File: src/rtl/xxd_pkg.sv
// xxd_pkg: shared definitions for the xxd reverse hex-dump decoder.
//   - pin index constants for the Tiny Tapeout uio_in / uio_out buses
//   - whitespace character constants
//   - decode state enum
//   - hex_nibble(): classifies one ASCII character and yields its nibble value
package xxd_pkg;

  // uio_in bit positions
  localparam int IDX_IN_VALID  = 0;
  localparam int IDX_OUT_READY = 1;
  localparam int IDX_CLR_ERR   = 2;

  // uio_out bit positions
  localparam int IDX_IN_READY  = 3;
  localparam int IDX_OUT_VALID = 4;
  localparam int IDX_ERR       = 5;
  localparam int IDX_PENDING   = 6;

  // Characters that are silently skipped
  localparam logic [7:0] CH_SPACE = 8'h20;
  localparam logic [7:0] CH_TAB   = 8'h09;
  localparam logic [7:0] CH_LF    = 8'h0A;
  localparam logic [7:0] CH_CR    = 8'h0D;

  // HI: waiting for the high nibble; LO: high nibble held, waiting for the low one
  typedef enum logic {
    HI = 1'b0,
    LO = 1'b1
  } state_e;

  typedef struct packed {
    logic       is_hex;
    logic       is_ws;
    logic [3:0] nibble;
  } hex_class_t;

  // Classify a character. Letters A-F / a-f share the low bits 1..6, so adding
  // 9 maps them onto 10..15 regardless of case.
  function automatic hex_class_t hex_nibble(input logic [7:0] ch);
    hex_class_t res;
    res.is_hex = 1'b0;
    res.is_ws  = 1'b0;
    res.nibble = 4'h0;
    if ((ch >= 8'h30) && (ch <= 8'h39)) begin
      res.is_hex = 1'b1;
      res.nibble = ch[3:0];
    end else if (((ch >= 8'h41) && (ch <= 8'h46)) || ((ch >= 8'h61) && (ch <= 8'h66))) begin
      res.is_hex = 1'b1;
      res.nibble = ch[3:0] + 4'd9;
    end else if ((ch == CH_SPACE) || (ch == CH_TAB) || (ch == CH_LF) || (ch == CH_CR)) begin
      res.is_ws = 1'b1;
    end else begin
      res.is_ws = 1'b0;
    end
    return res;
  endfunction

endpackage

File: src/rtl/xxd_byte_fifo.sv
// xxd_byte_fifo: DEPTH x 8 synchronous FIFO.
//   clk, rst_n : clock, asynchronous active-low reset (empties the FIFO)
//   push, din  : write din when push && !full
//   pop        : drop the head when pop && !empty
//   head       : current head byte, 8'h00 while empty
//   empty/full : occupancy flags, count : number of stored bytes
// DEPTH must be a power of two so the pointers wrap naturally.
module xxd_byte_fifo #(
  parameter int DEPTH = 4
) (
  input  logic                       clk,
  input  logic                       rst_n,
  input  logic                       push,
  input  logic [7:0]                 din,
  input  logic                       pop,
  output logic [7:0]                 head,
  output logic                       empty,
  output logic                       full,
  output logic [$clog2(DEPTH):0]     count
);

  localparam int AW = $clog2(DEPTH);
  localparam int CW = AW + 1;
  localparam logic [AW-1:0] PTR_ONE = AW'(1);
  localparam logic [CW-1:0] CNT_ONE = CW'(1);

  logic [7:0]    mem_r [DEPTH];
  logic [AW-1:0] wr_ptr_r;
  logic [AW-1:0] rd_ptr_r;
  logic [CW-1:0] count_r;
  logic          push_ok_s;
  logic          pop_ok_s;

  assign empty     = (count_r == CW'(0));
  assign full      = (count_r == CW'(DEPTH));
  assign count     = count_r;
  assign push_ok_s = push && !full;
  assign pop_ok_s  = pop && !empty;
  // Masking with empty hides stale storage after reset or a drain
  assign head      = empty ? 8'h00 : mem_r[rd_ptr_r];

  // Pointer and occupancy tracking
  always_ff @(posedge clk or negedge rst_n) begin
    if (!rst_n) begin
      wr_ptr_r <= '0;
      rd_ptr_r <= '0;
      count_r  <= '0;
    end else begin
      if (push_ok_s) wr_ptr_r <= wr_ptr_r + PTR_ONE;
      if (pop_ok_s)  rd_ptr_r <= rd_ptr_r + PTR_ONE;
      case ({push_ok_s, pop_ok_s})
        2'b10:   count_r <= count_r + CNT_ONE;
        2'b01:   count_r <= count_r - CNT_ONE;
        default: count_r <= count_r;
      endcase
    end
  end

  // Storage write; contents need no reset because head is masked while empty
  always_ff @(posedge clk) begin
    if (push_ok_s) mem_r[wr_ptr_r] <= din;
  end

endmodule

File: src/rtl/xxd_unhex.sv
// xxd_unhex: ASCII hex stream to byte decoder (xxd -r -p), Tiny Tapeout pinout.
//   ui_in        : ASCII character offered when uio_in[0] (in_valid) is high
//   uio_in[1]    : out_ready, uio_in[2] : clr_err
//   uo_out       : FIFO head byte (8'h00 when empty)
//   uio_out[3:6] : in_ready, out_valid, err, pending; other bits 0
//   uio_oe       : constant 8'b0111_1000
// Holds the two-state nibble-pairing FSM, the held nibble and the sticky error.
module xxd_unhex
  import xxd_pkg::*;
#(
  parameter int DEPTH = 4
) (
  input  logic       clk,
  input  logic       rst_n,
  input  logic       ena,
  input  logic [7:0] ui_in,
  input  logic [7:0] uio_in,
  output logic [7:0] uo_out,
  output logic [7:0] uio_out,
  output logic [7:0] uio_oe
);

  localparam int CW = $clog2(DEPTH) + 1;

  state_e        state_r;
  logic [3:0]    hi_r;
  logic          err_r;

  hex_class_t    cls_s;
  logic          in_valid_s;
  logic          out_ready_s;
  logic          clr_err_s;
  logic          in_ready_s;
  logic          accept_s;
  logic          illegal_s;
  logic          push_s;
  logic          pop_s;
  logic [7:0]    head_s;
  logic          empty_s;
  logic          full_s;
  logic [CW-1:0] count_s;
  logic [7:0]    uio_out_s;
  logic          unused_s;

  assign in_valid_s  = uio_in[IDX_IN_VALID];
  assign out_ready_s = uio_in[IDX_OUT_READY];
  assign clr_err_s   = uio_in[IDX_CLR_ERR];

  assign cls_s       = hex_nibble(ui_in);
  // Backpressure depends only on the registered count, for every character class
  assign in_ready_s  = (count_s < CW'(DEPTH));
  assign accept_s    = in_valid_s && in_ready_s;
  assign illegal_s   = accept_s && !cls_s.is_hex && !cls_s.is_ws;
  assign push_s      = accept_s && cls_s.is_hex && (state_r == LO);
  assign pop_s       = out_ready_s && !empty_s;

  xxd_byte_fifo #(.DEPTH(DEPTH)) u_fifo (
    .clk   (clk),
    .rst_n (rst_n),
    .push  (push_s),
    .din   ({hi_r, cls_s.nibble}),
    .pop   (pop_s),
    .head  (head_s),
    .empty (empty_s),
    .full  (full_s),
    .count (count_s)
  );

  // Nibble-pairing FSM, held high nibble and sticky error flag
  always_ff @(posedge clk or negedge rst_n) begin
    if (!rst_n) begin
      state_r <= HI;
      hi_r    <= 4'h0;
      err_r   <= 1'b0;
    end else begin
      if (accept_s) begin
        if (cls_s.is_hex) begin
          case (state_r)
            HI: begin
              hi_r    <= cls_s.nibble;
              state_r <= LO;
            end
            LO:      state_r <= HI;
            default: state_r <= HI;
          endcase
        end else if (cls_s.is_ws) begin
          state_r <= state_r;
        end else begin
          // Illegal character drops any half-built byte
          state_r <= HI;
        end
      end
      // A new illegal character takes priority over a clear request
      if (illegal_s) begin
        err_r <= 1'b1;
      end else if (clr_err_s) begin
        err_r <= 1'b0;
      end
    end
  end

  // Status pin mapping
  always_comb begin
    uio_out_s                = 8'h00;
    uio_out_s[IDX_IN_READY]  = in_ready_s;
    uio_out_s[IDX_OUT_VALID] = !empty_s;
    uio_out_s[IDX_ERR]       = err_r;
    uio_out_s[IDX_PENDING]   = (state_r == LO);
  end

  assign uo_out   = head_s;
  assign uio_out  = uio_out_s;
  assign uio_oe   = 8'b0111_1000;
  assign unused_s = &{1'b0, ena, uio_in[7:3], full_s};

endmodule

File: config.mk
export PLATFORM = ihp-sg13g2
export DESIGN_NAME = xxd_unhex
export DESIGN_NICKNAME = d
export VERILOG_FILES = /design/src/rtl/xxd_pkg.sv /design/src/rtl/xxd_byte_fifo.sv /design/src/rtl/xxd_unhex.sv
export SDC_FILE = /design/constraint.sdc
export NUM_CORES = 1
export LEC_CHECK = 0
export BUFFER_PORTS_ARGS = -buffer_cell sg13g2_buf_4
export CAP_MARGIN = 20
export CELL_PAD_IN_SITES_DETAIL_PLACEMENT = 1
export CELL_PAD_IN_SITES_GLOBAL_PLACEMENT = 1
export CORE_MARGIN = 20
export CORE_UTILIZATION = 46
export DETAILED_ROUTE_END_ITERATION = 12
export HOLD_SLACK_MARGIN = 0.06
export MAX_ROUTING_LAYER = Metal4
export PLACE_DENSITY_LB_ADDON = 0.05
export SYNTH_ARGS = -nofsm -noshare
export SYNTH_HDL_FRONTEND = slang
export SYNTH_SLANG_ARGS = --single-unit
export TNS_END_PERCENT = 10
File: constraint.sdc
create_clock -name clk -period 2.2 [get_ports clk]
set_input_delay 0.66 -clock clk [delete_from_list [all_inputs] [get_ports clk]]
set_output_delay 0.66 -clock clk [all_outputs]
set_load 0.01 [all_outputs]
==> impl_metrics.prom <==
# TYPE chip_impl_metric gauge
chip_impl_info{name="status",value="complete, no violations"} 1
chip_impl_metric{name="floorplan.die_area",unit="um2"} 18250
chip_impl_metric{name="max-cap-violations",unit=""} 0
chip_impl_metric{name="slew_violations",unit=""} 0
chip_impl_info{name="path_class",value="reg2out"} 1
chip_impl_info{name="cts.root.buffer_cell",value="sg13g2_buf_4"} 1
chip_impl_metric{name="setup_violations",unit=""} 0
chip_impl_metric{name="detailed_place_hpwl",unit="um"} 6104
chip_impl_info{name="critPathCaptureType",value="primary output"} 1
chip_impl_metric{name="clkSinkCount",unit=""} 45
chip_impl_metric{name="worstPathBufferInverterCount",unit=""} 2
chip_impl_metric{name="peakVddDrop",unit="mV"} 3.034
chip_impl_metric{name="htreeDepth",unit=""} 3
chip_impl_metric{name="final.fill_count",unit=""} 545
chip_impl_metric{name="avgSynthCellArea",unit="um2"} 21.11
chip_impl_metric{name="max_clock_freq",unit="GHz"} 0.5522
chip_impl_metric{name="placement_rows",unit=""} 24
chip_impl_metric{name="area.growth.synth_to_final",unit="%"} 16.45
chip_impl_metric{name="globalRoute.totalOverflow",unit=""} 0
chip_impl_metric{name="cts_inserted_buffers",unit=""} 9
chip_impl_metric{name="dpl.cell_count",unit=""} 251
chip_impl_metric{name="groute.usage.overall",unit=""} 0.08619
chip_impl_metric{name="metal4_length",unit="um"} 112
chip_impl_metric{name="netlist_area",unit="um2"} 4159
chip_impl_info{name="synth_top_area_cell",value="sg13g2_dfrbpq_1"} 1
chip_impl_metric{name="ios",unit=""} 43
chip_impl_metric{name="final_net_count",unit=""} 281
chip_impl_metric{name="worstSetupPathDepth",unit=""} 4
chip_impl_metric{name="grt_first_pass_wirelength",unit="um"} 12180
chip_impl_metric{name="route.layer.metal2.wl",unit="um"} 4282
chip_impl_metric{name="timing.final.hold_violations",unit=""} 0
chip_impl_info{name="critPathTopFamily",value="buffers and inverters"} 1
chip_impl_info{name="crit_path_start",value="u_fifo.rd_ptr_r[0]$_DFFE_PN0P_"} 1
chip_impl_metric{name="drv_fanout",unit=""} 0
chip_impl_info{name="crit_path_cell_trace",value="buf_2, mux4_1, and2_1, buf_4"} 1
chip_impl_metric{name="count_of_antenna_violating_nets_left_after_detailed_routing",unit=""} 0
chip_impl_metric{name="clk_pin_slew",unit="ns"} 0.05
chip_impl_info{name="rsz0062_at_grt",value="false"} 1
chip_impl_metric{name="grt_max_degree",unit=""} 9
chip_impl_metric{name="synth_simple_gate_area_share",unit=""} 0.1204
chip_impl_metric{name="yosysWarningCount",unit=""} 1
chip_impl_metric{name="post_cts.resized_instances",unit=""} 0
chip_impl_info{name="timing.critical_path.to",value="uo_out[2]"} 1
chip_impl_info{name="ys.flop_type",value="sg13g2_dfrbpq_1"} 1
chip_impl_metric{name="dpl-instance-area",unit="um2"} 4696
chip_impl_metric{name="wl_metal3",unit="um"} 3312
chip_impl_metric{name="mux_cell_area_share_after_synthesis",unit=""} 0.2260
chip_impl_metric{name="setup_slack_of_the_worst_register_to_register_path",unit="ns"} 0.98
chip_impl_metric{name="post_drt_wl_per_cell",unit="um"} 29.31
chip_impl_info{name="timing.rr.start",value="u_fifo.count[0]$_DFFE_PN0P_"} 1
chip_impl_metric{name="detail_route.first_pass.iterations",unit=""} 4
chip_impl_metric{name="die-width",unit="um"} 135.1
chip_impl_metric{name="final_layout_size_suffix_gt1_frac",unit=""} 0.1369
chip_impl_metric{name="synth-compound-area-share",unit=""} 0.04493
chip_impl_info{name="largest_family_of_logic_cells_by_synthesized_area",value="multiplexers"} 1
chip_impl_metric{name="post-route-period-util",unit=""} 0.8231
chip_impl_metric{name="holdBufCountCts",unit=""} 0
chip_impl_metric{name="via_per_inst",unit=""} 6.004
chip_impl_metric{name="well_tap_cells",unit=""} 0
chip_impl_metric{name="max_slew_margin",unit=""} 0.8805
chip_impl_metric{name="worst-endpoint-arrival",unit="ns"} 1.15
chip_impl_metric{name="fin_setup_tns",unit="ns"} 0
chip_impl_metric{name="worst_pin_slew",unit="ns"} 0.2995
chip_impl_metric{name="drt-initial-drc-count",unit=""} 104
chip_impl_metric{name="min_period",unit="ns"} 1.811
chip_impl_metric{name="grt_pass1_vias",unit=""} 1767
chip_impl_metric{name="timing.critical_path.slowest_cell_delay",unit="ns"} 0.29
chip_impl_metric{name="number_of_i_o_port_buffers",unit=""} 24
chip_impl_metric{name="final.setup_skew",unit="ns"} 0.007215
chip_impl_metric{name="finalWirelength",unit="um"} 7708
chip_impl_info{name="startpoint_type",value="register"} 1
chip_impl_metric{name="drc",unit=""} 0
chip_impl_metric{name="vert_die_dim",unit="um"} 135.1
chip_impl_metric{name="cts_max_path_buffers",unit=""} 2
chip_impl_metric{name="gp_congestion",unit=""} 0.6645
chip_impl_metric{name="floorplan.initialDensity",unit=""} 0.4848
chip_impl_metric{name="postCtsSetupRepairBufs",unit=""} 0
chip_impl_info{name="tritoncts",value="done"} 1
chip_impl_info{name="critical-path-slowest-cell",value="sg13g2_mux4_1"} 1
chip_impl_metric{name="data_required_critical_path",unit="ns"} 1.54
chip_impl_metric{name="synth.yosys.seq_area_share",unit=""} 0.5301
chip_impl_metric{name="route.vias.total",unit=""} 1579
chip_impl_metric{name="worstPathMaxFanout",unit=""} 8
chip_impl_metric{name="core",unit="um2"} 8578
chip_impl_metric{name="finish.instance_area",unit="um2"} 4843
chip_impl_metric{name="synth_seq_cells",unit=""} 45
chip_impl_metric{name="antennaDiodeCount",unit=""} 0
chip_impl_metric{name="clock_latency",unit="ns"} 0.23
chip_impl_metric{name="powerDensity",unit="nW/um2"} 403.6
chip_impl_metric{name="synth.top_cell.area_share",unit=""} 0.5301
chip_impl_metric{name="reg2regPathDepth",unit=""} 6
chip_impl_metric{name="layoutNonFillerInstCount",unit=""} 263
chip_impl_metric{name="synth-xor-area-share",unit=""} 0.02094
chip_impl_metric{name="post_synth_cell_types",unit=""} 32
chip_impl_metric{name="antenna_found_initial",unit=""} 0
chip_impl_info{name="hold_class",value="reg2reg"} 1
chip_impl_info{name="crit-reg2reg-capture",value="u_fifo.count[1]$_DFFE_PN0P_"} 1
chip_impl_metric{name="leakage",unit="nW"} 235.7
chip_impl_metric{name="synthesis.instances",unit=""} 197
chip_impl_info{name="synthTopCellsByArea",value="sg13g2_dfrbpq_1 53%, sg13g2_mux2_1 15%, sg13g2_mux4_1 7.3%"} 1
-- layer usage --
layer,part of all wire,GRT usage,vias up
Metal3,0.43,0.09213,28
Metal4,0.015,0.001049,0
Metal1,-,-,808
Metal2,0.56,0.1634,743
Metal5,0,-,-
-- worst register-to-register path: stages (launching register included) --
cell             delay [ns]
sg13g2_dfrbpq_1        0.23
sg13g2_or3_1           0.18
sg13g2_buf_1           0.21
sg13g2_nand2_1         0.14
sg13g2_nor2_1          0.11
sg13g2_mux2_1          0.14
sg13g2_xor2_1          0.10
-- kinds of logic after synthesis --
family,count (synthesis)
and+or+nand+nor,55
muxes,43
DFF,45
buffers and inverters,28
other,2
xor gates and xnor gates,6
AOI/OAI and AO/OA,18
-- cell usage after synthesis, types with 5 or more instances --
master / count
sg13g2_inv_1: 5
sg13g2_nor2_1: 8
sg13g2_and2_1: 8
sg13g2_buf_1: 18
sg13g2_nor2b_1: 6
sg13g2_mux2_1: 35
sg13g2_o21ai_1: 9
sg13g2_nand2_1: 8
sg13g2_mux4_1: 8
sg13g2_dfrbpq_1: 45
-- cells in the final DEF (no fill, tap or decap), types with 2 or more instances in the layout --
cell	instances
sg13g2_a21o_1	3
sg13g2_buf_1	10
sg13g2_nand3_1	4
sg13g2_nor2_1	8
sg13g2_o21ai_1	9
sg13g2_nand2b_1	4
sg13g2_tielo	8
sg13g2_xnor2_1	4
sg13g2_mux2_1	35
sg13g2_buf_4	33
sg13g2_nand2_1	8
sg13g2_tiehi	36
sg13g2_nand4_1	4
sg13g2_dfrbpq_1	45
sg13g2_nor3_1	4
sg13g2_xor2_1	2
sg13g2_or2_1	2
sg13g2_nand3b_1	2
sg13g2_a21oi_1	3
sg13g2_mux4_1	8
sg13g2_nor2b_1	6
sg13g2_and2_1	8
sg13g2_inv_1	8
-- area by class of cell --
type                       count  area (um2)  area share
tie                           44       319.3     0.06594
inverter                       5       27.22    0.005620
timing repair buffer          35       430.0     0.08880
sequential                    45        2205      0.4552
clock inverter                 3       16.33    0.003372
multi-input combinational    122        1715      0.3541
clock buffer                   9       130.6     0.02698
-- worst min-delay path by stage --
stage                                        start                        endpoint  slack, ns  cells past startpoint
floorplan                        err_r$_DFFE_PN0P_               err_r$_DFFE_PN0P_       0.26                      2
global placement    u_fifo.rd_ptr_r[0]$_DFFE_PN0P_  u_fifo.rd_ptr_r[0]$_DFFE_PN0P_       0.28                      1
detailed placement               err_r$_DFFE_PN0P_               err_r$_DFFE_PN0P_       0.30                      2
CTS                              err_r$_DFFE_PN0P_               err_r$_DFFE_PN0P_       0.31                      2
global route        u_fifo.rd_ptr_r[0]$_DFFE_PN0P_  u_fifo.rd_ptr_r[0]$_DFFE_PN0P_       0.33                      1
finish                           err_r$_DFFE_PN0P_               err_r$_DFFE_PN0P_       0.31                      2
-- per-stage QoR --
| stage | power, W | setup slack [ns] | hold slack [ns] | utilization |
|---|---|---|---|---|
| floorplan | 0.001535 | 0.4743 | 0.2647 | - |
| global placement | 0.001622 | 0.2700 | 0.2815 | 0.5474 |
| detailed placement | 0.001635 | 0.2149 | 0.2976 | 0.5474 |
| CTS | 0.001968 | 0.3764 | 0.3108 | 0.5645 |
| global route | 0.002023 | 0.3214 | 0.3293 | 0.5645 |
| finish | 0.001954 | 0.3892 | 0.3076 | 0.5645 |
-- sequential cells by signal, indices dropped and copies added, names as in the netlist --
name / count
hi_r: 4
state_r: 1
err_r: 1
u_fifo.rd_ptr_r: 2
u_fifo.mem_r: 32
u_fifo.wr_ptr_r: 2
u_fifo.count: 3
-- where the power goes --
part / total (W) / internal (W) / switching (W)
Sequential: 0.00124 / 0.00119 / 0.0000496
Clock: 0.000336 / 0.000155 / 0.000181
Combinational: 0.000380 / 0.000235 / 0.000145
Power figures use the tool's default switching activity.
